## src/rtl/mem_stage_if.sv

```systemverilog
// Signal bundle around mem_stage: execute results in, data-memory port, MEM/WB results out.
// The slave modport is the stage itself; the master modport is the surrounding pipeline/memory.
interface mem_stage_if #(
    parameter int DW = 32
);
    logic          flush;
    logic          ex_valid;
    logic [DW-1:0] ALUout;
    logic [DW-1:0] BB;
    logic [4:0]    Rw;
    logic [31:0]   newPC;
    logic          Zero;
    logic          Overflow;
    logic          MW;
    logic          BR;
    logic          MR;
    logic          RW;

    logic          stall;
    logic          pc_src;
    logic [31:0]   branch_target;

    logic          dmem_req;
    logic          dmem_we;
    logic [DW-1:0] dmem_addr;
    logic [DW-1:0] dmem_wdata;
    logic          dmem_ack;
    logic [DW-1:0] dmem_rdata;

    logic          wb_valid;
    logic          wb_regwr;
    logic [4:0]    wb_rw;
    logic [DW-1:0] wb_data;
    logic          exc_ovf;
    logic          exc_align;
    logic          bus_err;

    modport slave (
        input  flush, ex_valid, ALUout, BB, Rw, newPC, Zero, Overflow, MW, BR, MR, RW,
               dmem_ack, dmem_rdata,
        output stall, pc_src, branch_target, dmem_req, dmem_we, dmem_addr, dmem_wdata,
               wb_valid, wb_regwr, wb_rw, wb_data, exc_ovf, exc_align, bus_err
    );

    modport master (
        output flush, ex_valid, ALUout, BB, Rw, newPC, Zero, Overflow, MW, BR, MR, RW,
               dmem_ack, dmem_rdata,
        input  stall, pc_src, branch_target, dmem_req, dmem_we, dmem_addr, dmem_wdata,
               wb_valid, wb_regwr, wb_rw, wb_data, exc_ovf, exc_align, bus_err
    );
endinterface

```

## src/rtl/mem_stage.sv

```systemverilog
// EX/MEM pipeline register plus data-memory access stage driving registered MEM/WB outputs.
// Define MEM_TIMEOUT_EN to abort a request after TIMEOUT cycles without ack (bus_err pulse).
//   state | meaning
//   IDLE  | no access outstanding; non-memory instructions retire here
//   REQ   | dmem_req held, waiting for dmem_ack
module mem_stage #(
    parameter int DW      = 32,
    parameter int TIMEOUT = 16
) (
    input  logic       clock,
    input  logic       reset,
    mem_stage_if.slave bus
);
    typedef enum logic {IDLE = 1'b0, REQ = 1'b1} state_t;

    state_t        state_q;
    logic          em_valid_q;
    logic [DW-1:0] em_alu_q;
    logic [DW-1:0] em_bb_q;
    logic [4:0]    em_rw_q;
    logic [31:0]   em_npc_q;
    logic          em_zero_q, em_ovf_q, em_mw_q, em_br_q, em_mr_q, em_regwr_q;

    logic          wb_valid_q, wb_regwr_q, exc_ovf_q, exc_align_q, bus_err_q;
    logic [4:0]    wb_rw_q;
    logic [DW-1:0] wb_data_q;

    logic          mem_instr, misaligned, mem_op, timeout, stall, retire, wb_regwr_d;
    logic [DW-1:0] wb_data_d;

    assign mem_instr  = em_valid_q & (em_mw_q | em_mr_q);
    assign misaligned = mem_instr & (em_alu_q[1:0] != 2'b00);
    assign mem_op     = mem_instr & ~misaligned;

`ifdef MEM_TIMEOUT_EN
    logic [7:0] tmo_cnt_q;

    assign timeout = (state_q == REQ) & ~bus.dmem_ack & (tmo_cnt_q == 8'(TIMEOUT - 1));

    // Held at zero while idle, so it reads 0 in the first REQ cycle.
    always_ff @(posedge clock) begin
        if (reset || state_q == IDLE) tmo_cnt_q <= '0;
        else                          tmo_cnt_q <= tmo_cnt_q + 8'd1;
    end
`else
    logic unused_timeout;
    assign timeout        = 1'b0;
    assign unused_timeout = (TIMEOUT == 0);
`endif

    always_comb begin
        stall  = 1'b0;
        retire = 1'b0;
        case (state_q)
            IDLE: begin
                stall  = mem_op;
                retire = em_valid_q & ~mem_op;
            end
            REQ: begin
                stall  = ~bus.dmem_ack & ~timeout;
                retire = ~stall;
            end
            default: ;
        endcase
        wb_regwr_d = retire & em_regwr_q & ~em_ovf_q & ~em_mw_q & ~misaligned & ~timeout;
        wb_data_d  = em_mr_q ? bus.dmem_rdata : em_alu_q;
    end

    always_ff @(posedge clock) begin
        if (reset) begin
            state_q     <= IDLE;
            em_valid_q  <= 1'b0;
            em_alu_q    <= '0;
            em_bb_q     <= '0;
            em_rw_q     <= '0;
            em_npc_q    <= '0;
            em_zero_q   <= 1'b0;
            em_ovf_q    <= 1'b0;
            em_mw_q     <= 1'b0;
            em_br_q     <= 1'b0;
            em_mr_q     <= 1'b0;
            em_regwr_q  <= 1'b0;
            wb_valid_q  <= 1'b0;
            wb_regwr_q  <= 1'b0;
            wb_rw_q     <= '0;
            wb_data_q   <= '0;
            exc_ovf_q   <= 1'b0;
            exc_align_q <= 1'b0;
            bus_err_q   <= 1'b0;
        end else begin
            // A flush seen while stalled is dropped; the in-flight access must finish first.
            if (!stall) begin
                em_valid_q <= bus.ex_valid & ~bus.flush;
                em_alu_q   <= bus.ALUout;
                em_bb_q    <= bus.BB;
                em_rw_q    <= bus.Rw;
                em_npc_q   <= bus.newPC;
                em_zero_q  <= bus.Zero;
                em_ovf_q   <= bus.Overflow;
                em_mw_q    <= bus.MW;
                em_br_q    <= bus.BR;
                em_mr_q    <= bus.MR;
                em_regwr_q <= bus.RW;
            end
            case (state_q)
                IDLE:    if (mem_op) state_q <= REQ;
                REQ:     if (!stall) state_q <= IDLE;
                default: state_q <= IDLE;
            endcase
            wb_valid_q  <= retire;
            wb_regwr_q  <= wb_regwr_d;
            exc_ovf_q   <= retire & em_ovf_q;
            exc_align_q <= retire & misaligned;
            bus_err_q   <= timeout;
            if (retire) begin
                wb_rw_q   <= em_rw_q;
                wb_data_q <= wb_data_d;
            end
        end
    end

    assign bus.stall         = stall;
    assign bus.pc_src        = em_valid_q & em_br_q & em_zero_q;
    assign bus.branch_target = em_npc_q;
    assign bus.dmem_req      = (state_q == REQ);
    assign bus.dmem_we       = em_mw_q;
    assign bus.dmem_addr     = em_alu_q;
    assign bus.dmem_wdata    = em_bb_q;
    assign bus.wb_valid      = wb_valid_q;
    assign bus.wb_regwr      = wb_regwr_q;
    assign bus.wb_rw         = wb_rw_q;
    assign bus.wb_data       = wb_data_q;
    assign bus.exc_ovf       = exc_ovf_q;
    assign bus.exc_align     = exc_align_q;
    assign bus.bus_err       = bus_err_q;
endmodule

```

## src/flat_wrapper.sv

```systemverilog
// flat-port wrapper written by rule: the top's interface ports become plain ports
module mem_stage_flat 
#(
    parameter int DW      = 32,
    parameter int TIMEOUT = 16
)
  (clock, reset, bus_flush, bus_ex_valid, bus_ALUout, bus_BB, bus_Rw, bus_newPC, bus_Zero, bus_Overflow, bus_MW, bus_BR, bus_MR, bus_RW, bus_dmem_ack, bus_dmem_rdata, bus_stall, bus_pc_src, bus_branch_target, bus_dmem_req, bus_dmem_we, bus_dmem_addr, bus_dmem_wdata, bus_wb_valid, bus_wb_regwr, bus_wb_rw, bus_wb_data, bus_exc_ovf, bus_exc_align, bus_bus_err);
  mem_stage_if #(.DW(DW)) bus_i ();
  input  logic clock;
  input  logic reset;
  input wire logic [$bits(bus_i.flush)-1:0] bus_flush;
  input wire logic [$bits(bus_i.ex_valid)-1:0] bus_ex_valid;
  input wire logic [$bits(bus_i.ALUout)-1:0] bus_ALUout;
  input wire logic [$bits(bus_i.BB)-1:0] bus_BB;
  input wire logic [$bits(bus_i.Rw)-1:0] bus_Rw;
  input wire logic [$bits(bus_i.newPC)-1:0] bus_newPC;
  input wire logic [$bits(bus_i.Zero)-1:0] bus_Zero;
  input wire logic [$bits(bus_i.Overflow)-1:0] bus_Overflow;
  input wire logic [$bits(bus_i.MW)-1:0] bus_MW;
  input wire logic [$bits(bus_i.BR)-1:0] bus_BR;
  input wire logic [$bits(bus_i.MR)-1:0] bus_MR;
  input wire logic [$bits(bus_i.RW)-1:0] bus_RW;
  input wire logic [$bits(bus_i.dmem_ack)-1:0] bus_dmem_ack;
  input wire logic [$bits(bus_i.dmem_rdata)-1:0] bus_dmem_rdata;
  output wire logic [$bits(bus_i.stall)-1:0] bus_stall;
  output wire logic [$bits(bus_i.pc_src)-1:0] bus_pc_src;
  output wire logic [$bits(bus_i.branch_target)-1:0] bus_branch_target;
  output wire logic [$bits(bus_i.dmem_req)-1:0] bus_dmem_req;
  output wire logic [$bits(bus_i.dmem_we)-1:0] bus_dmem_we;
  output wire logic [$bits(bus_i.dmem_addr)-1:0] bus_dmem_addr;
  output wire logic [$bits(bus_i.dmem_wdata)-1:0] bus_dmem_wdata;
  output wire logic [$bits(bus_i.wb_valid)-1:0] bus_wb_valid;
  output wire logic [$bits(bus_i.wb_regwr)-1:0] bus_wb_regwr;
  output wire logic [$bits(bus_i.wb_rw)-1:0] bus_wb_rw;
  output wire logic [$bits(bus_i.wb_data)-1:0] bus_wb_data;
  output wire logic [$bits(bus_i.exc_ovf)-1:0] bus_exc_ovf;
  output wire logic [$bits(bus_i.exc_align)-1:0] bus_exc_align;
  output wire logic [$bits(bus_i.bus_err)-1:0] bus_bus_err;
  assign bus_i.flush = bus_flush;
  assign bus_i.ex_valid = bus_ex_valid;
  assign bus_i.ALUout = bus_ALUout;
  assign bus_i.BB = bus_BB;
  assign bus_i.Rw = bus_Rw;
  assign bus_i.newPC = bus_newPC;
  assign bus_i.Zero = bus_Zero;
  assign bus_i.Overflow = bus_Overflow;
  assign bus_i.MW = bus_MW;
  assign bus_i.BR = bus_BR;
  assign bus_i.MR = bus_MR;
  assign bus_i.RW = bus_RW;
  assign bus_i.dmem_ack = bus_dmem_ack;
  assign bus_i.dmem_rdata = bus_dmem_rdata;
  assign bus_stall = bus_i.stall;
  assign bus_pc_src = bus_i.pc_src;
  assign bus_branch_target = bus_i.branch_target;
  assign bus_dmem_req = bus_i.dmem_req;
  assign bus_dmem_we = bus_i.dmem_we;
  assign bus_dmem_addr = bus_i.dmem_addr;
  assign bus_dmem_wdata = bus_i.dmem_wdata;
  assign bus_wb_valid = bus_i.wb_valid;
  assign bus_wb_regwr = bus_i.wb_regwr;
  assign bus_wb_rw = bus_i.wb_rw;
  assign bus_wb_data = bus_i.wb_data;
  assign bus_exc_ovf = bus_i.exc_ovf;
  assign bus_exc_align = bus_i.exc_align;
  assign bus_bus_err = bus_i.bus_err;
  mem_stage #(.DW(DW), .TIMEOUT(TIMEOUT)) u_core (.clock(clock), .reset(reset), .bus(bus_i));
endmodule
```

## config.mk

```make
export PLATFORM = ihp-sg13g2
export DESIGN_NAME = mem_stage_flat
export DESIGN_NICKNAME = d
export VERILOG_FILES = /design/src/rtl/mem_stage_if.sv /design/src/rtl/mem_stage.sv /design/src/flat_wrapper.sv
export SDC_FILE = /design/constraint.sdc
export NUM_CORES = 1
export LEC_CHECK = 0
export BUFFER_PORTS_ARGS = -buffer_cell sg13g2_buf_2
export CAP_MARGIN = 20
export CORE_MARGIN = 25
export CORE_UTILIZATION = 44
export DETAILED_ROUTE_END_ITERATION = 10
export PLACE_DENSITY = 0.71
export SLEW_MARGIN = 20
export SYNTH_ARGS = -nofsm -noshare
export SYNTH_HDL_FRONTEND = slang
export SYNTH_SLANG_ARGS = --single-unit
```

## constraint.sdc

```tcl
create_clock -name clock -period 2.22 [get_ports clock]
set_clock_uncertainty 0.15 [all_clocks]
set_input_delay 0.111 -clock clock [delete_from_list [all_inputs] [get_ports clock]]
set_output_delay 0.111 -clock clock [all_outputs]
set_load 0.005 [all_outputs]
```

## ihp-sg13g2_excerpts/config.mk

```make
# Some lines of ihp-sg13g2/config.mk
# A value set with ?= is a default, which the design's own settings replace.
export DONT_USE_CELLS += \
sg13g2_lgcp_1 \
sg13g2_sighold \
sg13g2_slgcp_1 \
sg13g2_dfrbp_2
export CORE_MARGIN ?= 17.5
export PLACE_DENSITY ?= 0.65
export MIN_ROUTING_LAYER    ?= Metal2
export MAX_ROUTING_LAYER    ?= Metal5
```

## ihp-sg13g2_excerpts/tech.lef

```lef
# Some lines of ihp-sg13g2/lef/sg13g2_tech.lef
LAYER Metal1
  TYPE ROUTING ;
  DIRECTION HORIZONTAL ;
  PITCH 0.42 ;
  WIDTH 0.16 ;
END Metal1
LAYER Metal2
  TYPE ROUTING ;
  DIRECTION VERTICAL ;
  PITCH 0.48 ;
  WIDTH 0.20 ;
END Metal2
LAYER Metal3
  TYPE ROUTING ;
  DIRECTION HORIZONTAL ;
  PITCH 0.42 ;
  WIDTH 0.20 ;
END Metal3
LAYER Metal4
  TYPE ROUTING ;
  DIRECTION VERTICAL ;
  PITCH 0.48 ;
  WIDTH 0.20 ;
END Metal4
LAYER Metal5
  TYPE ROUTING ;
  DIRECTION HORIZONTAL ;
  PITCH 0.42 ;
  WIDTH 0.20 ;
END Metal5
# Some lines of ihp-sg13g2/lef/sg13g2_stdcell.lef
SITE CoreSite
  CLASS CORE ;
  SIZE 0.48 BY 3.78 ;
END CoreSite
```

## ihp-sg13g2_excerpts/setRC.tcl

```tcl
# Some lines of ihp-sg13g2/setRC.tcl
# Resistance in kohm and capacitance in pF, per um of wire. Final timing uses extracted values instead.
set_layer_rc -layer Metal2 -resistance 2.53519E-03 -capacitance 1.69121E-04
set_layer_rc -layer Metal3 -resistance 1.54329E-03 -capacitance 1.82832E-04
set_layer_rc -layer Metal4 -resistance 6.31424E-04 -capacitance 1.66454E-04
set_layer_rc -layer Metal5 -resistance 6.84051E-04 -capacitance 8.57431E-05
set_wire_rc -signal -resistance 2.07259E-03 -capacitance 1.73072E-04
set_wire_rc -clock -resistance 2.48603E-03 -capacitance 1.44812E-04
```

## ihp-sg13g2_excerpts/cells.lib

```liberty
/* An excerpt, not the whole library; the values are those that the flow read. Cells: for some kinds
   of gate, the type with the most instances after synthesis of run 1. It also covers part of the
   worst setup path after layout of run 1. Delay tables are given for some arcs of that path. The
   other tables are samples, cut to their first index points. Everything else is left out. */
/* ihp-sg13g2/lib/sg13g2_stdcell_typ_1p20V_25C.lib */
library (sg13g2_stdcell_typ_1p20V_25C) {
  delay_model : table_lookup;
  capacitive_load_unit (1,pf);
  leakage_power_unit : "1pW";
  time_unit : "1ns";
  voltage_unit : "1V";
  nom_temperature : 25;
  nom_voltage : 1.2;
  operating_conditions (sg13g2_stdcell_typ_1p20V_25C) {
    process : 1;
    temperature : 25;
    voltage : 1.2;
  }
  power_lut_template (POWER_7x7ds1) {
    variable_1 : input_transition_time;
    variable_2 : total_output_net_capacitance;
  }
  lu_table_template (TIMING_DELAY_7x7ds1) {
    variable_1 : input_net_transition;
    variable_2 : total_output_net_capacitance;
  }
  power_lut_template (passive_POWER_7x1ds1) {
    variable_1 : input_transition_time;
  }
  cell (sg13g2_buf_2) {
    area : 9.072;
    pin (X) {
      direction : "output";
      function : "A";
      max_capacitance : 0.6;
      timing () {
        related_pin : "A";
        timing_sense : positive_unate;
        timing_type : combinational;
        cell_rise (TIMING_DELAY_7x7ds1) {
          index_1 ("0.0186, 0.0966, 0.174, 0.3294, 0.6408, 1.263, 2.5074");
          index_2 ("0.001, 0.0468, 0.078, 0.1296, 0.216, 0.36, 0.6");
          values ( \
            "0.0560683, 0.126202, 0.169967, 0.241918, 0.362315, 0.562233, 0.895548", \
            "0.0935084, 0.164723, 0.20844, 0.280341, 0.400506, 0.601202, 0.934418", \
            "0.117733, 0.190429, 0.234213, 0.306203, 0.42641, 0.626761, 0.960431", \
            "0.152792, 0.229717, 0.272788, 0.344359, 0.46425, 0.664215, 0.997503", \
            "0.200937, 0.287749, 0.330368, 0.401223, 0.520785, 0.719891, 1.05289", \
            "0.26609, 0.368462, 0.411913, 0.48229, 0.601108, 0.800279, 1.13212", \
            "0.354724, 0.48041, 0.528316, 0.600564, 0.719995, 0.917843, 1.24889" \
          );
        }
      }
    }
    pin (A) {
      direction : "input";
      capacitance : 0.00261926;
    }
  }
  cell (sg13g2_dfrbpq_1) {
    area : 48.9888;
    cell_leakage_power : 510.516;
    pin (Q) {
      direction : "output";
      function : "IQ";
      max_capacitance : 0.3;
    }
    pin (CLK) {
      direction : "input";
      capacitance : 0.00276968;
      internal_power () {
        rise_power (passive_POWER_7x1ds1) {
          index_1 ("0.0186, 0.0966, 0.174");
          values ( \
            "0.0110468, 0.0106605, 0.0106869" \
          );
        }
      }
    }
    pin (D) {
      direction : "input";
      capacitance : 0.00141962;
    }
    pin (RESET_B) {
      direction : "input";
      capacitance : 0.00508666;
    }
    ff (IQ,IQN) {
      clear : "RESET_B'";
      clocked_on : "CLK";
      next_state : "D";
    }
  }
  cell (sg13g2_mux2_1) {
    area : 18.144;
    cell_leakage_power : 246.339;
    pin (X) {
      direction : "output";
      function : "(!S*A0)+(S*A1)";
      max_capacitance : 0.3;
      internal_power () {
        related_pin : "S";
        rise_power (POWER_7x7ds1) {
          index_1 ("0.0186, 0.0966");
          index_2 ("0.001, 0.0234, 0.039");
          values ( \
            "0.00907677, 0.00945737, 0.00948487", \
            "0.00898543, 0.00934673, 0.00940513" \
          );
        }
      }
    }
    pin (A0) {
      direction : "input";
      capacitance : 0.00278055;
    }
    pin (A1) {
      direction : "input";
      capacitance : 0.00288461;
    }
    pin (S) {
      direction : "input";
      capacitance : 0.00505031;
    }
  }
  cell (sg13g2_nor2b_1) {
    area : 9.072;
    cell_leakage_power : 130.258;
    pin (Y) {
      direction : "output";
      function : "!(A+!B_N)";
      max_capacitance : 0.3;
    }
    pin (A) {
      direction : "input";
      capacitance : 0.00292348;
    }
    pin (B_N) {
      direction : "input";
      capacitance : 0.00226593;
    }
  }
  cell (sg13g2_o21ai_1) {
    area : 9.072;
    pin (Y) {
      direction : "output";
      function : "!((A1+A2)*B1)";
      max_capacitance : 0.3;
      timing () {
        related_pin : "A2";
        timing_sense : negative_unate;
        timing_type : combinational;
        cell_rise (TIMING_DELAY_7x7ds1) {
          index_1 ("0.0186, 0.0966, 0.174, 0.3294, 0.6408, 1.263, 2.5074");
          index_2 ("0.001, 0.0234, 0.039, 0.0648, 0.108, 0.18, 0.3");
          values ( \
            "0.0584838, 0.216364, 0.323736, 0.501108, 0.797254, 1.29094, 2.11355", \
            "0.0878974, 0.251992, 0.359716, 0.537206, 0.834034, 1.32767, 2.1505", \
            "0.108542, 0.286795, 0.394957, 0.572486, 0.869307, 1.3633, 2.186", \
            "0.138326, 0.351492, 0.466028, 0.646014, 0.942668, 1.43697, 2.25916", \
            "0.182284, 0.454787, 0.590403, 0.787454, 1.09313, 1.58775, 2.4096", \
            "0.246029, 0.602823, 0.773941, 1.01491, 1.36082, 1.8818, 2.7062", \
            "0.341258, 0.812032, 1.03885, 1.34698, 1.78162, 2.39048, 3.28783" \
          );
        }
      }
    }
    pin (A1) {
      direction : "input";
      capacitance : 0.00337155;
    }
    pin (A2) {
      direction : "input";
      capacitance : 0.0033406;
    }
    pin (B1) {
      direction : "input";
      capacitance : 0.00320963;
    }
  }
  cell (sg13g2_or3_1) {
    area : 12.7008;
    pin (X) {
      direction : "output";
      function : "(A+B+C)";
      max_capacitance : 0.3;
      timing () {
        related_pin : "B";
        timing_sense : positive_unate;
        timing_type : combinational;
        cell_fall (TIMING_DELAY_7x7ds1) {
          index_1 ("0.0186, 0.0966, 0.174, 0.3294, 0.6408, 1.263, 2.5074");
          index_2 ("0.001, 0.0234, 0.039, 0.0648, 0.108, 0.18, 0.3");
          values ( \
            "0.128107, 0.203094, 0.240933, 0.300179, 0.396809, 0.556906, 0.823261", \
            "0.156272, 0.231527, 0.269774, 0.328907, 0.425563, 0.585704, 0.852069", \
            "0.177169, 0.254006, 0.292505, 0.351961, 0.448708, 0.608977, 0.87564", \
            "0.209146, 0.28931, 0.328312, 0.388304, 0.485781, 0.645965, 0.91237", \
            "0.253286, 0.340232, 0.380473, 0.440705, 0.538595, 0.699444, 0.966367", \
            "0.31122, 0.411361, 0.453286, 0.516435, 0.613602, 0.774322, 1.04102", \
            "0.38955, 0.50993, 0.557556, 0.623937, 0.725409, 0.886033, 1.15326" \
          );
        }
      }
    }
    pin (A) {
      direction : "input";
      capacitance : 0.00259423;
    }
    pin (B) {
      direction : "input";
      capacitance : 0.00252763;
    }
    pin (C) {
      direction : "input";
      capacitance : 0.00240308;
    }
  }
}
```

# Word level (Yosys, flattened, before mapping)
# Index checks and enable logic that the tools add are counted.
# word_totals
ff_bits,150
out_inout_bits,142
wordCells,46
# op_classes
muxes,6
bitwise_logic,21
reduce_logical,1
# op_table
operator,count
32-bit 2-to-1 mux,1
1-bit AND,13
1-bit inverter,7
1-bit case mux with 2 select lines,3
1-bit 2-to-1 mux,2
2-bit nonzero test,1
1-bit OR,1

# Longest topological paths before layout
# Gate-level depths: netlist of run 1.
# depth
depth_word,12
mapped_depth,6
depth_no_buf,3

# Least setup slack after synthesis of run 1
# No wires, ideal clock.
# synth_path
path_type,reg2reg
from,"register u_core.em_alu_q[0], in the netlist u_core.bus.dmem_addr[0]"
to,register u_core.em_rw_q[0]
setup_time_ns,0.122
t_arrival_ns,0.884
setup_slack_ns,1.064
path_stages_with_launch,7
synth_period_minus_slack_ns,1.156
path_cell_list,dfrbpq_1 -> or3_1 -> o21ai_1 -> buf_4 -> buf_16 -> buf_16 -> mux2_1
# synth_via
elab_chain_len,5
# synth_lines
element,line_no,source
"start, declared",mem_stage.sv:18,logic [DW-1:0] em_alu_q;
"start signal, assigned",mem_stage.sv:94,em_alu_q <= bus.ALUout;
2-bit nonzero test,mem_stage.sv:32,assign misaligned = mem_instr & (em_alu_q[1:0] != 2'b00);
1-bit AND,mem_stage.sv:32,
1-bit inverter,mem_stage.sv:33,assign mem_op = mem_instr & ~misaligned;
1-bit AND,mem_stage.sv:33,
1-bit case mux with 2 select lines,mem_stage.sv:54,case (state_q)
"end signal, assigned",mem_stage.sv:96,em_rw_q <= bus.Rw;
"end, declared",mem_stage.sv:20,logic [4:0] em_rw_q;
# No other way between the ends.
# A chain may end at the register's enable or synchronous reset.

# Worst setup path in the final report of run 1
# layout_path
from,"register u_core.em_alu_q[1], in the netlist u_core.bus.dmem_addr[1]"
to,output port bus_stall
# layout_via
elab_chain_len,5
# layout_lines
element,line_no,source
2-bit nonzero test,mem_stage.sv:32,
1-bit AND,mem_stage.sv:32,
1-bit inverter,mem_stage.sv:33,
1-bit AND,mem_stage.sv:33,
1-bit case mux with 2 select lines,mem_stage.sv:54,
"end, declared",flat_wrapper.sv:25,output wire logic [$bits(bus_i.stall)-1:0] bus_stall;
# No other way between the ends.

# The excerpt's cells in the synthesized netlist of run 1
# synth_cell_usage
lib_cell,count,area_um2
nor2b_1,251,2277.1
dfrbpq_1,150,7348.3
mux2_1,146,2649.0
buf_2,3,27.2
o21ai_1,3,27.2
or3_1,1,12.7
other types (14),169,1827.1
total,723,14168.6

# Slew, load and delay along the final worst setup path of run 1
# With extracted wires. A load is pins plus wire; the timer also models wire resistance, so a delay can differ from the table's value at that load.
# layout_launch
path_type,reg2out
launch_clk_at_ns,0.3665
# layout_path_arcs
lib_cell,arc,edges,wire_delay_in_ns,input_transition_ns,output_load_pF,cell_delay_ns,t_out_ns
dfrbpq_1,CLK->Q,rise->fall,0.0000,0.0251,0.0210,0.2063,0.5728
or3_1,B->X,fall->fall,0.0001,0.0720,0.0072,0.1684,0.7412
o21ai_1,A2->Y,fall->rise,0.0000,0.0456,0.0097,0.1305,0.8718
buf_1,A->X,rise->rise,0.0001,0.1306,0.0458,0.2208,1.0926
buf_1,A->X,rise->rise,0.0005,0.1914,0.0531,0.2566,1.3498
buf_2,A->X,rise->rise,0.0013,0.2212,0.0116,0.1454,1.4965
# layout_capture
t_arrival_ns,1.4966
required_time_ns,1.9590
setup_slack_ns,0.4624

==> results of run 1 <==
==> worst paths after layout <==
| kind | to | slack (ns) | cells past startpoint |
|---|---|---|---|
| min | u_core.em_rw_q[1] | 0.02 | 4 |
| max reg2reg | u_core.bus.wb_data[26] | 0.62 | 8 |
| max | bus_stall | 0.46 | 5 |
| min reg2reg | u_core.bus.exc_ovf | 0.15 | 2 |
==> state kept, by name, indices dropped and copies added (netlist names) <==
register                  flops
u_core.em_br_q                1
u_core.em_ovf_q               1
u_core.em_zero_q              1
u_core.em_valid_q             1
u_core.em_rw_q                5
u_core.bus.dmem_wdata        32
u_core.bus.exc_align          1
u_core.bus.wb_rw              5
u_core.bus.dmem_addr         32
u_core.em_regwr_q             1
u_core.bus.exc_ovf            1
u_core.bus.wb_data           32
u_core.bus.wb_regwr           1
u_core.bus.dmem_we            1
u_core.bus.dmem_req           1
u_core.em_mr_q                1
u_core.bus.wb_valid           1
u_core.bus.branch_target     32
==> report_power, final <==
part           internal [mW]  switching [mW]
logic                  0.489           0.290
clock network           2.15           0.953
registers               3.81          0.0541
total                   6.45            1.30
==> layout make-up <==
cell class              instances  area (um2)
fillers                      1459       10300
flip-flops and latches        150        7350
multi-input cells             509        5890
repair buffers                515        5550
clock buffers                  49        1500
tie cells                     151        1100
clock inverters                10        54.4
inverters                       3        16.3
==> cell families (layout without fill, tap and decap cells) <==
| kind of cell | after synthesis | count (layout) | share of synthesized area [%] |
|---|---|---|---|
| DFF | 150 | 150 | 51.9 |
| AOI/OAI and AO/OA | 35 | 35 | 2.24 |
| muxes | 146 | 146 | 18.7 |
| buffers and inverters | 62 | 577 | 6.49 |
| and+or+nand+nor | 328 | 328 | 20.6 |
| other | 2 | 151 | 0.102 |
==> per-layer routing <==
metal	GRT usage, %	wire length (um)
Metal4	0.185	1190
Metal3	13.8	15400
Metal5	0	0
Metal2	25.4	21100
==> stage by stage <==
step	util (%)	std cells	hold slack, ns	instance area [um2]	setup WS (ns)
2_1_floorplan	-	872	0.113	15300	1.06
3_3_place_gp	55.5	1187	0.143	17600	0.670
3_5_place_dp	55.5	1187	0.145	17600	0.629
4_1_cts	67.6	1387	0.0174	21500	0.421
5_1_grt	67.6	1387	0.00614	21500	0.309
6_report	67.6	1387	0.0163	21500	0.462
==> cell usage in the layout, fill, tap and decap left out <==
cell           instances
mux2_1               146
a21oi_1               32
dlygate4sd3_1        141
nor2b_1              251
and3_1                 1
nand3_1                1
tiehi                150
nand2b_1              33
nor4_1                 2
inv_1                 13
buf_8                 34
dfrbpq_1             150
nor3_1                 2
tielo                  1
or3_1                  1
nor2_1                 5
nand2_1               32
buf_2                286
o21ai_1                3
buf_16                16
buf_1                 87
==> repair_timing <==
item                                    4_1_cts  5_1_grt
hold buffers                                141        0
hold endpoints to repair                    140        0
endpoints found under the setup margin        0        0
==> worst max-delay path: cells and delay by family, from the launching register on <==
family,cells,cell delay (ns)
buffers and inverters,3,0.63
and+or+nand+nor,1,0.17
AOI/OAI and AO/OA,1,0.13
DFF,1,0.21
==> results.cfg, run 1 <==
[clock_network]
cts_sinks = 150
h-tree-depth = 5
cts_setup_buffers = 0
cts_buffer_depth = 3
clock-root-buffer = buf_8
cts_made_buffers = 49
clk_pin_slew_ns = 0.03
cts-resized-gates = 0
cts_tree = built
clk_latency_ns = 0.37

[sta]
slew_viol_final = 0
setup_viol = 0
setup_tns_ns = 0
post-route-min-period_ns = 1.76
hold_viol = 0
worstMarginPinSlew_ns = 0.240
rsz0062_at_grt = false
maxSlewHeadroom_pct = 90.4
fmax_ghz = 0.569
min_period_over_period_pct = 79.2
drv_fanout = 1

[worst_setup_path]
crit_slowest_cell = buf_1
crit_top_cell = buf_1
crit_start = u_core.bus.dmem_addr[1]
cp_max_fo = 8
reg2reg_from = u_core.em_mr_q
cp-end-kind = primary output
startpoint_type = register
critical_path_class = reg2out
required_ns = 1.96
worstPathCellList = or3_1 > o21ai_1 > buf_1 > buf_1 > buf_2
arrival_ns = 1.50
max_stage_delay_ns = 0.26

[power]
cellPowerDensity_nw_per_um2 = 361
total_power_mw = 7.75
peakVddDrop_uv = 10300
p_leak_nw = 832

[cells_and_area]
area_growth_pct = 51.4
diodes = 0
final_nets = 1523
drive_above_1_share_pct = 24.2

[floorplanning]
ios = 286
die_x_um = 229
core.rowCount = 47
coreArea_um2 = 31700
start_util_pct = 44.7
die_h_um = 229
n_tap_cell = 0
die_area_um2 = 52600

[synth]
ys_seq_elements = 150
synth_cells = 723
synth_warnings = 1
netlist_area_um2 = 14200
synth_cell_types = 20
ys_seq_area_share_pct = 51.9
ys_top_cells_by_area = dfrbpq_1 52%, mux2_1 19%, nor2b_1 16%
yosysMostFrequentCell = nor2b_1
synth_flop_cell = dfrbpq_1
yosysTopAreaCell = dfrbpq_1
synth.avg_cell_area_um2 = 19.6
synth.top_cell.area_share_pct = 51.9
synth_commonest_cells = 251 x nor2b_1, 150 x dfrbpq_1, 146 x mux2_1

[drt]
drtIter0Drc = 389
drc = 0
wl_per_cell_um = 27.2
vias_per_cell = 4.98
ant_nets = 0
drt_pass1_iterations = 4
wl_um = 37700
via_count = 6905

[flow_run]
maxCapViolations = 0

[placement]
portBuffers = 284
routabilityCongestion = 0.591
hpwl_um = 27700

[outcome]
violations = max-fanout violations
status = finished, violations left

[global_route]
grt_usage_pct = 9.52
grt_overflow = 0
grt_pass1_wl_um = 55600
grt_max_degree = 17
antenna_found_initial = 0
first_global_vias = 7266

[min_path]
min-delay-start = reset
worstHoldPathType = in2reg
(Power assumes the default switching activity.)
==> inputs of run 2 (changes only) <==
--- a/config.mk
+++ b/config.mk
@@ -10,7 +10,7 @@
 export CORE_MARGIN = 25
 export CORE_UTILIZATION = 44
 export DETAILED_ROUTE_END_ITERATION = 10
-export PLACE_DENSITY = 0.71
+export PLACE_DENSITY = 0.74
 export SLEW_MARGIN = 20
 export SYNTH_ARGS = -nofsm -noshare
 export SYNTH_HDL_FRONTEND = slang
==> constraint.sdc (replaced) <==
create_clock -name clock -period 1.5 [get_ports clock]
set_clock_uncertainty 0.15 [all_clocks]
set_input_delay 0.075 -clock clock [delete_from_list [all_inputs] [get_ports clock]]
set_output_delay 0.075 -clock clock [all_outputs]
set_load 0.005 [all_outputs]
==> results.cfg, run 2 (synthesis gave the netlist of run 1 again) <==
[outcome]
status = finished, violations left
violations = max-fanout violations

[global_route]
busiest_layer = Metal2
grt_overflow = 0
grt_max_degree = 17
grt_pass1_wl_um = 56300
first_global_vias = 7485
grt_usage_pct = 9.66
use_metal3_pct = 14.3
antenna_found_initial = 0
grt_use_metal4_pct = 0.430
gr-usage-metal2_pct = 25.1

[floorplanning]
die_x_um = 229
die_area_um2 = 52600
core.rowCount = 47
n_tap_cell = 0
ios = 286
start_util_pct = 44.7
coreArea_um2 = 31700
die_h_um = 229

[min_path]
holdPathStages = 6
worstHoldPathType = in2reg

[cells_and_area]
drive_above_1_share_pct = 25.8
area_growth_pct = 53.7
fillers = 1441
diodes = 0
final_nets = 1541
design_area_um2 = 21800
final_common_cell = buf_2
layout_common_cells = 304 x buf_2, 251 x nor2b_1, 150 x tiehi, 148 x dfrbpq_1, 146 x mux2_1

[worst_setup_path]
worstPathCellList = or3_1 > o21ai_1 > buf_8 > buf_8 > buf_4 > buf_2 > mux2_1
crit_top_cell = buf_8
startpoint_type = register
cp.depth = 7
cp-end-kind = register
crit_slowest_cell = dfrbpq_2
crit_family = buffers and inverters
worst-path-buf-inv = 4
max_stage_delay_ns = 0.20
required_ns = 1.60
critical_path_class = reg2reg
reg2reg_depth = 7
arrival_ns = 1.53
cp_max_fo = 8

[drt]
ant_nets = 0
via_count = 6935
vias_per_cell = 4.94
wl_metal2_um = 21300
wl_um = 38400
drtIter0Drc = 401
drt_pass1_iterations = 4
metal4_wirelength_um = 1310
drc = 0
routed-wl-metal3_um = 15800
wl_per_cell_um = 27.4

[sta]
rsz0062_at_grt = false
fmax_ghz = 0.698
drv_fanout = 1
hold_viol = 0
setup_viol = 0
holdWs_ns = 0.0804
timing.final.ws_setup_ns = 0.0673
maxSlewHeadroom_pct = 92.8
post-route-min-period_ns = 1.43
worstMarginPinSlew_ns = 0.182
slew_viol_final = 0
min_period_over_period_pct = 95.5

[power]
peakVddDrop_uv = 5400
total_power_mw = 11.5
p_leak_nw = 823
cellPowerDensity_nw_per_um2 = 527

[clock_network]
cts_tree = built
clk_latency_ns = 0.37
cts_sinks = 150
h-tree-depth = 5
cts_buffer_depth = 3
clock-root-buffer = buf_8
clk_pin_slew_ns = 0.03
cts_made_buffers = 49

[flow_run]
maxCapViolations = 0

[placement]
routabilityCongestion = 0.590
pre_cts_slack_ns = -0.00544
portBuffers = 284
dpl_cell_area_um2 = 17800
hpwl_um = 27900
==> run 2: worst min-delay path: cells and delay by family <==
family / cells / cell delay [ns]
and+or+nand+nor: 1 / 0.03
AOI/OAI and AO/OA: 1 / 0.08
muxes: 1 / 0.12
buffers and inverters: 3 / 0.25
==> run 2: layout make-up <==
cell class | instances | area [um2] | area share, %
clock buffer | 49 | 1500 | 6.91
clock inverter | 10 | 54.4 | 0.250
inverter | 3 | 16.3 | 0.0750
multi-input combinational | 509 | 5890 | 27.0
sequential | 150 | 7350 | 33.8
tie | 151 | 1100 | 5.03
timing repair buffer | 533 | 5870 | 27.0
==> run 2: path summary, 6_finish.rpt <==
check / start / to / slack, ns
max: u_core.bus.dmem_addr[1] / u_core.bus.branch_target[12] / 0.07
min: bus_dmem_ack / u_core.bus.wb_valid / 0.08
max reg2reg: u_core.bus.dmem_addr[1] / u_core.bus.branch_target[12] / 0.07
min reg2reg: u_core.em_regwr_q / u_core.bus.wb_regwr / 0.14
==> run 2: per-layer routing <==
| metal | up-vias | part of all wire (%) |
|---|---|---|
| Metal1 | 3681 | - |
| Metal2 | 3089 | 55 |
| Metal3 | 165 | 41 |
| Metal4 | 0 | 3.4 |
| Metal5 | - | 0 |
==> run 2: through the flow <==
| step | std cells | util (%) | TNS, ns |
|---|---|---|---|
| floorplan | 872 | - | 0 |
| global placement | 1198 | 56.1 | 0 |
| detailed placement | 1200 | 56.2 | -0.0103 |
| CTS | 1404 | 68.6 | 0 |
| global route | 1405 | 68.7 | 0 |
| finish | 1405 | 68.7 | 0 |
==> run 2: what timing repair did <==
action                                  4_1_cts  5_1_grt
hold endpoints to repair                    140        0
resized for setup                             1        3
hold buffers                                145        0
setup buffers                                 0        1
pin swaps                                     0        1
endpoints found under the setup margin        1       13
==> run 2: report_power, final <==
part | switching (mW) | internal [mW]
registers | 0.0819 | 5.64
clock network | 1.39 | 3.18
logic | 0.435 | 0.749
==> inputs of run 3 (changes only) <==
--- a/config.mk
+++ b/config.mk
@@ -11,6 +11,7 @@
 export CORE_UTILIZATION = 44
 export DETAILED_ROUTE_END_ITERATION = 10
 export PLACE_DENSITY = 0.74
+export RECOVER_POWER = 100
 export SLEW_MARGIN = 20
 export SYNTH_ARGS = -nofsm -noshare
 export SYNTH_HDL_FRONTEND = slang
==> results.cfg, run 3 (synthesis gave the netlist of run 1 again) <==
[global_route]
grt_usage_pct = 9.66
grt_overflow = 0
antenna_found_initial = 0
first_global_vias = 7485
grt_pass1_wl_um = 56300
grt_max_degree = 17

[power]
p_clk_share_pct = 40.0
total_power_mw = 11.4
power.switching_mw = 1.90
p_leak_nw = 820
pwr-share-seq_pct = 50.1
peakVddDrop_uv = 5180
combPwrFrac_pct = 10.0
p_sw_share_pct = 16.6
cellPowerDensity_nw_per_um2 = 532
internal_power_mw = 9.53

[sta]
timing.final.ws_setup_ns = 0.0731
slew_viol_final = 0
maxSlewHeadroom_pct = 92.1
drv_fanout = 1
rsz0062_at_grt = false
fmax_ghz = 0.701
min_period_over_period_pct = 95.1
setup_viol = 0
holdWs_ns = 0.0796
post-route-min-period_ns = 1.43
worstMarginPinSlew_ns = 0.198
hold_viol = 0

[worst_setup_path]
startpoint_type = register
reg2reg_depth = 7
reg2reg_to = u_core.bus.branch_target[12]
r2r_slack_ns = 0.07
reg2reg_from = u_core.bus.dmem_addr[1]
cp-end-kind = register
critical_path_class = reg2reg
cp_max_fo = 8
required_ns = 1.60
arrival_ns = 1.52

[drt]
top_layer_used = Metal4
wl_metal2_um = 21300
routed-wl-metal3_um = 15800
vias_per_cell = 4.96
drc = 0
drt_pass1_iterations = 4
via_count = 6963
metal4_wirelength_um = 1180
drtIter0Drc = 368
wl_per_cell_um = 27.3
wl_um = 38300
ant_nets = 0

[clock_network]
clk_pin_slew_ns = 0.03
cts_sinks = 150
h-tree-depth = 5
clk_latency_ns = 0.37
clock-root-buffer = buf_8
cts_tree = built
cts_buffer_depth = 3
cts_made_buffers = 49

[placement]
hpwl_um = 27900
dpl_cell_area_um2 = 17800
pre_cts_slack_ns = -0.00544
routabilityCongestion = 0.590
portBuffers = 284

[floorplanning]
die_x_um = 229
die_area_um2 = 52600
die_h_um = 229
ios = 286
core.rowCount = 47
start_util_pct = 44.7
n_tap_cell = 0
coreArea_um2 = 31700

[cells_and_area]
fillers = 1525
design_area_um2 = 21500
multi_input_area_um2 = 5890
diodes = 0
area_growth_pct = 51.6
regArea_um2 = 7350
drive_above_1_share_pct = 15.6
layout_common_cells = 251 x nor2b_1, 220 x buf_1, 161 x buf_2, 150 x tiehi, 148 x dfrbpq_1
final_nets = 1541
final_common_cell = nor2b_1

[outcome]
status = finished, violations left
violations = max-fanout violations

[min_path]
min-delay-start = bus_dmem_ack
holdPathStages = 6
worstHoldEndpoint = u_core.bus.wb_valid
worstHoldPathType = in2reg

[flow_run]
maxCapViolations = 0
-- run 3: cell types whose count changed in the layout (fill, tap and decap cells not counted) --
cell	before	now
buf_1	76	220
buf_2	304	161
buf_16	17	16
-- run 3: worst max-delay path, cell delays in order (launching register included) --
cell and delay (ns):
dfrbpq_2 0.20, or3_1 0.16, o21ai_1 0.14, buf_8 0.11, buf_8 0.08, buf_4 0.11
buf_2 0.16, mux2_1 0.20
-- run 3: metrics by stage --
step | cells | utilization [%] | TNS (ns)
6_report | 1405 | 67.7 | 0
2_1_floorplan | 872 | - | 0
3_5_place_dp | 1200 | 56.2 | -0.0103
5_1_grt | 1405 | 67.7 | 0
3_3_place_gp | 1198 | 56.1 | 0
4_1_cts | 1404 | 68.6 | 0
-- run 3: final cells by class --
class,instances,area share [%]
Sequential cell,150,34.2
Multi-Input combinational cell,509,27.4
Timing Repair Buffer,533,25.9
Clock buffer,49,7.00
Tie cell,151,5.10
Clock inverter,10,0.253
Inverter,3,0.0760
-- run 3: power by group through the flow --
stage               Combinational, mW  Clock (mW)  Sequential [mW]
floorplan                       0.555           0             5.74
global placement                0.905           0             5.76
detailed placement              0.919           0             5.76
CTS                              1.16        4.62             5.72
global route                     1.24        4.81             5.74
finish                           1.14        4.57             5.72
-- run 3: metal layers --
metal | up-vias | GRT usage, %
Metal5 | - | 0
Metal4 | 0 | 0.430
Metal3 | 152 | 14.3
Metal2 | 3135 | 25.1
Metal1 | 3676 | -
-- run 3: what timing repair did --
item | in CTS | in global routing
hold endpoints to repair | 140 | 0
hold buffers | 145 | 0
gates resized for setup | 1 | 3
setup endpoints to repair | 1 | 13
setup buffers | 0 | 1
pin swaps | 0 | 1
-- run 3: worst max path at each step --
stage,startpoint,endpoint,slack [ns],depth (start not counted)
finish,u_core.bus.dmem_addr[1],u_core.bus.branch_target[12],0.07,7
global route,u_core.bus.dmem_addr[0],bus_stall,0.003,5
CTS,u_core.bus.dmem_addr[1],bus_stall,0.009,5
detailed placement,reset,u_core.bus.wb_rw[2],-0.005,7
global placement,u_core.bus.dmem_addr[1],u_core.bus.branch_target[20],0.13,6
floorplan,u_core.bus.dmem_addr[0],u_core.em_rw_q[0],0.34,6
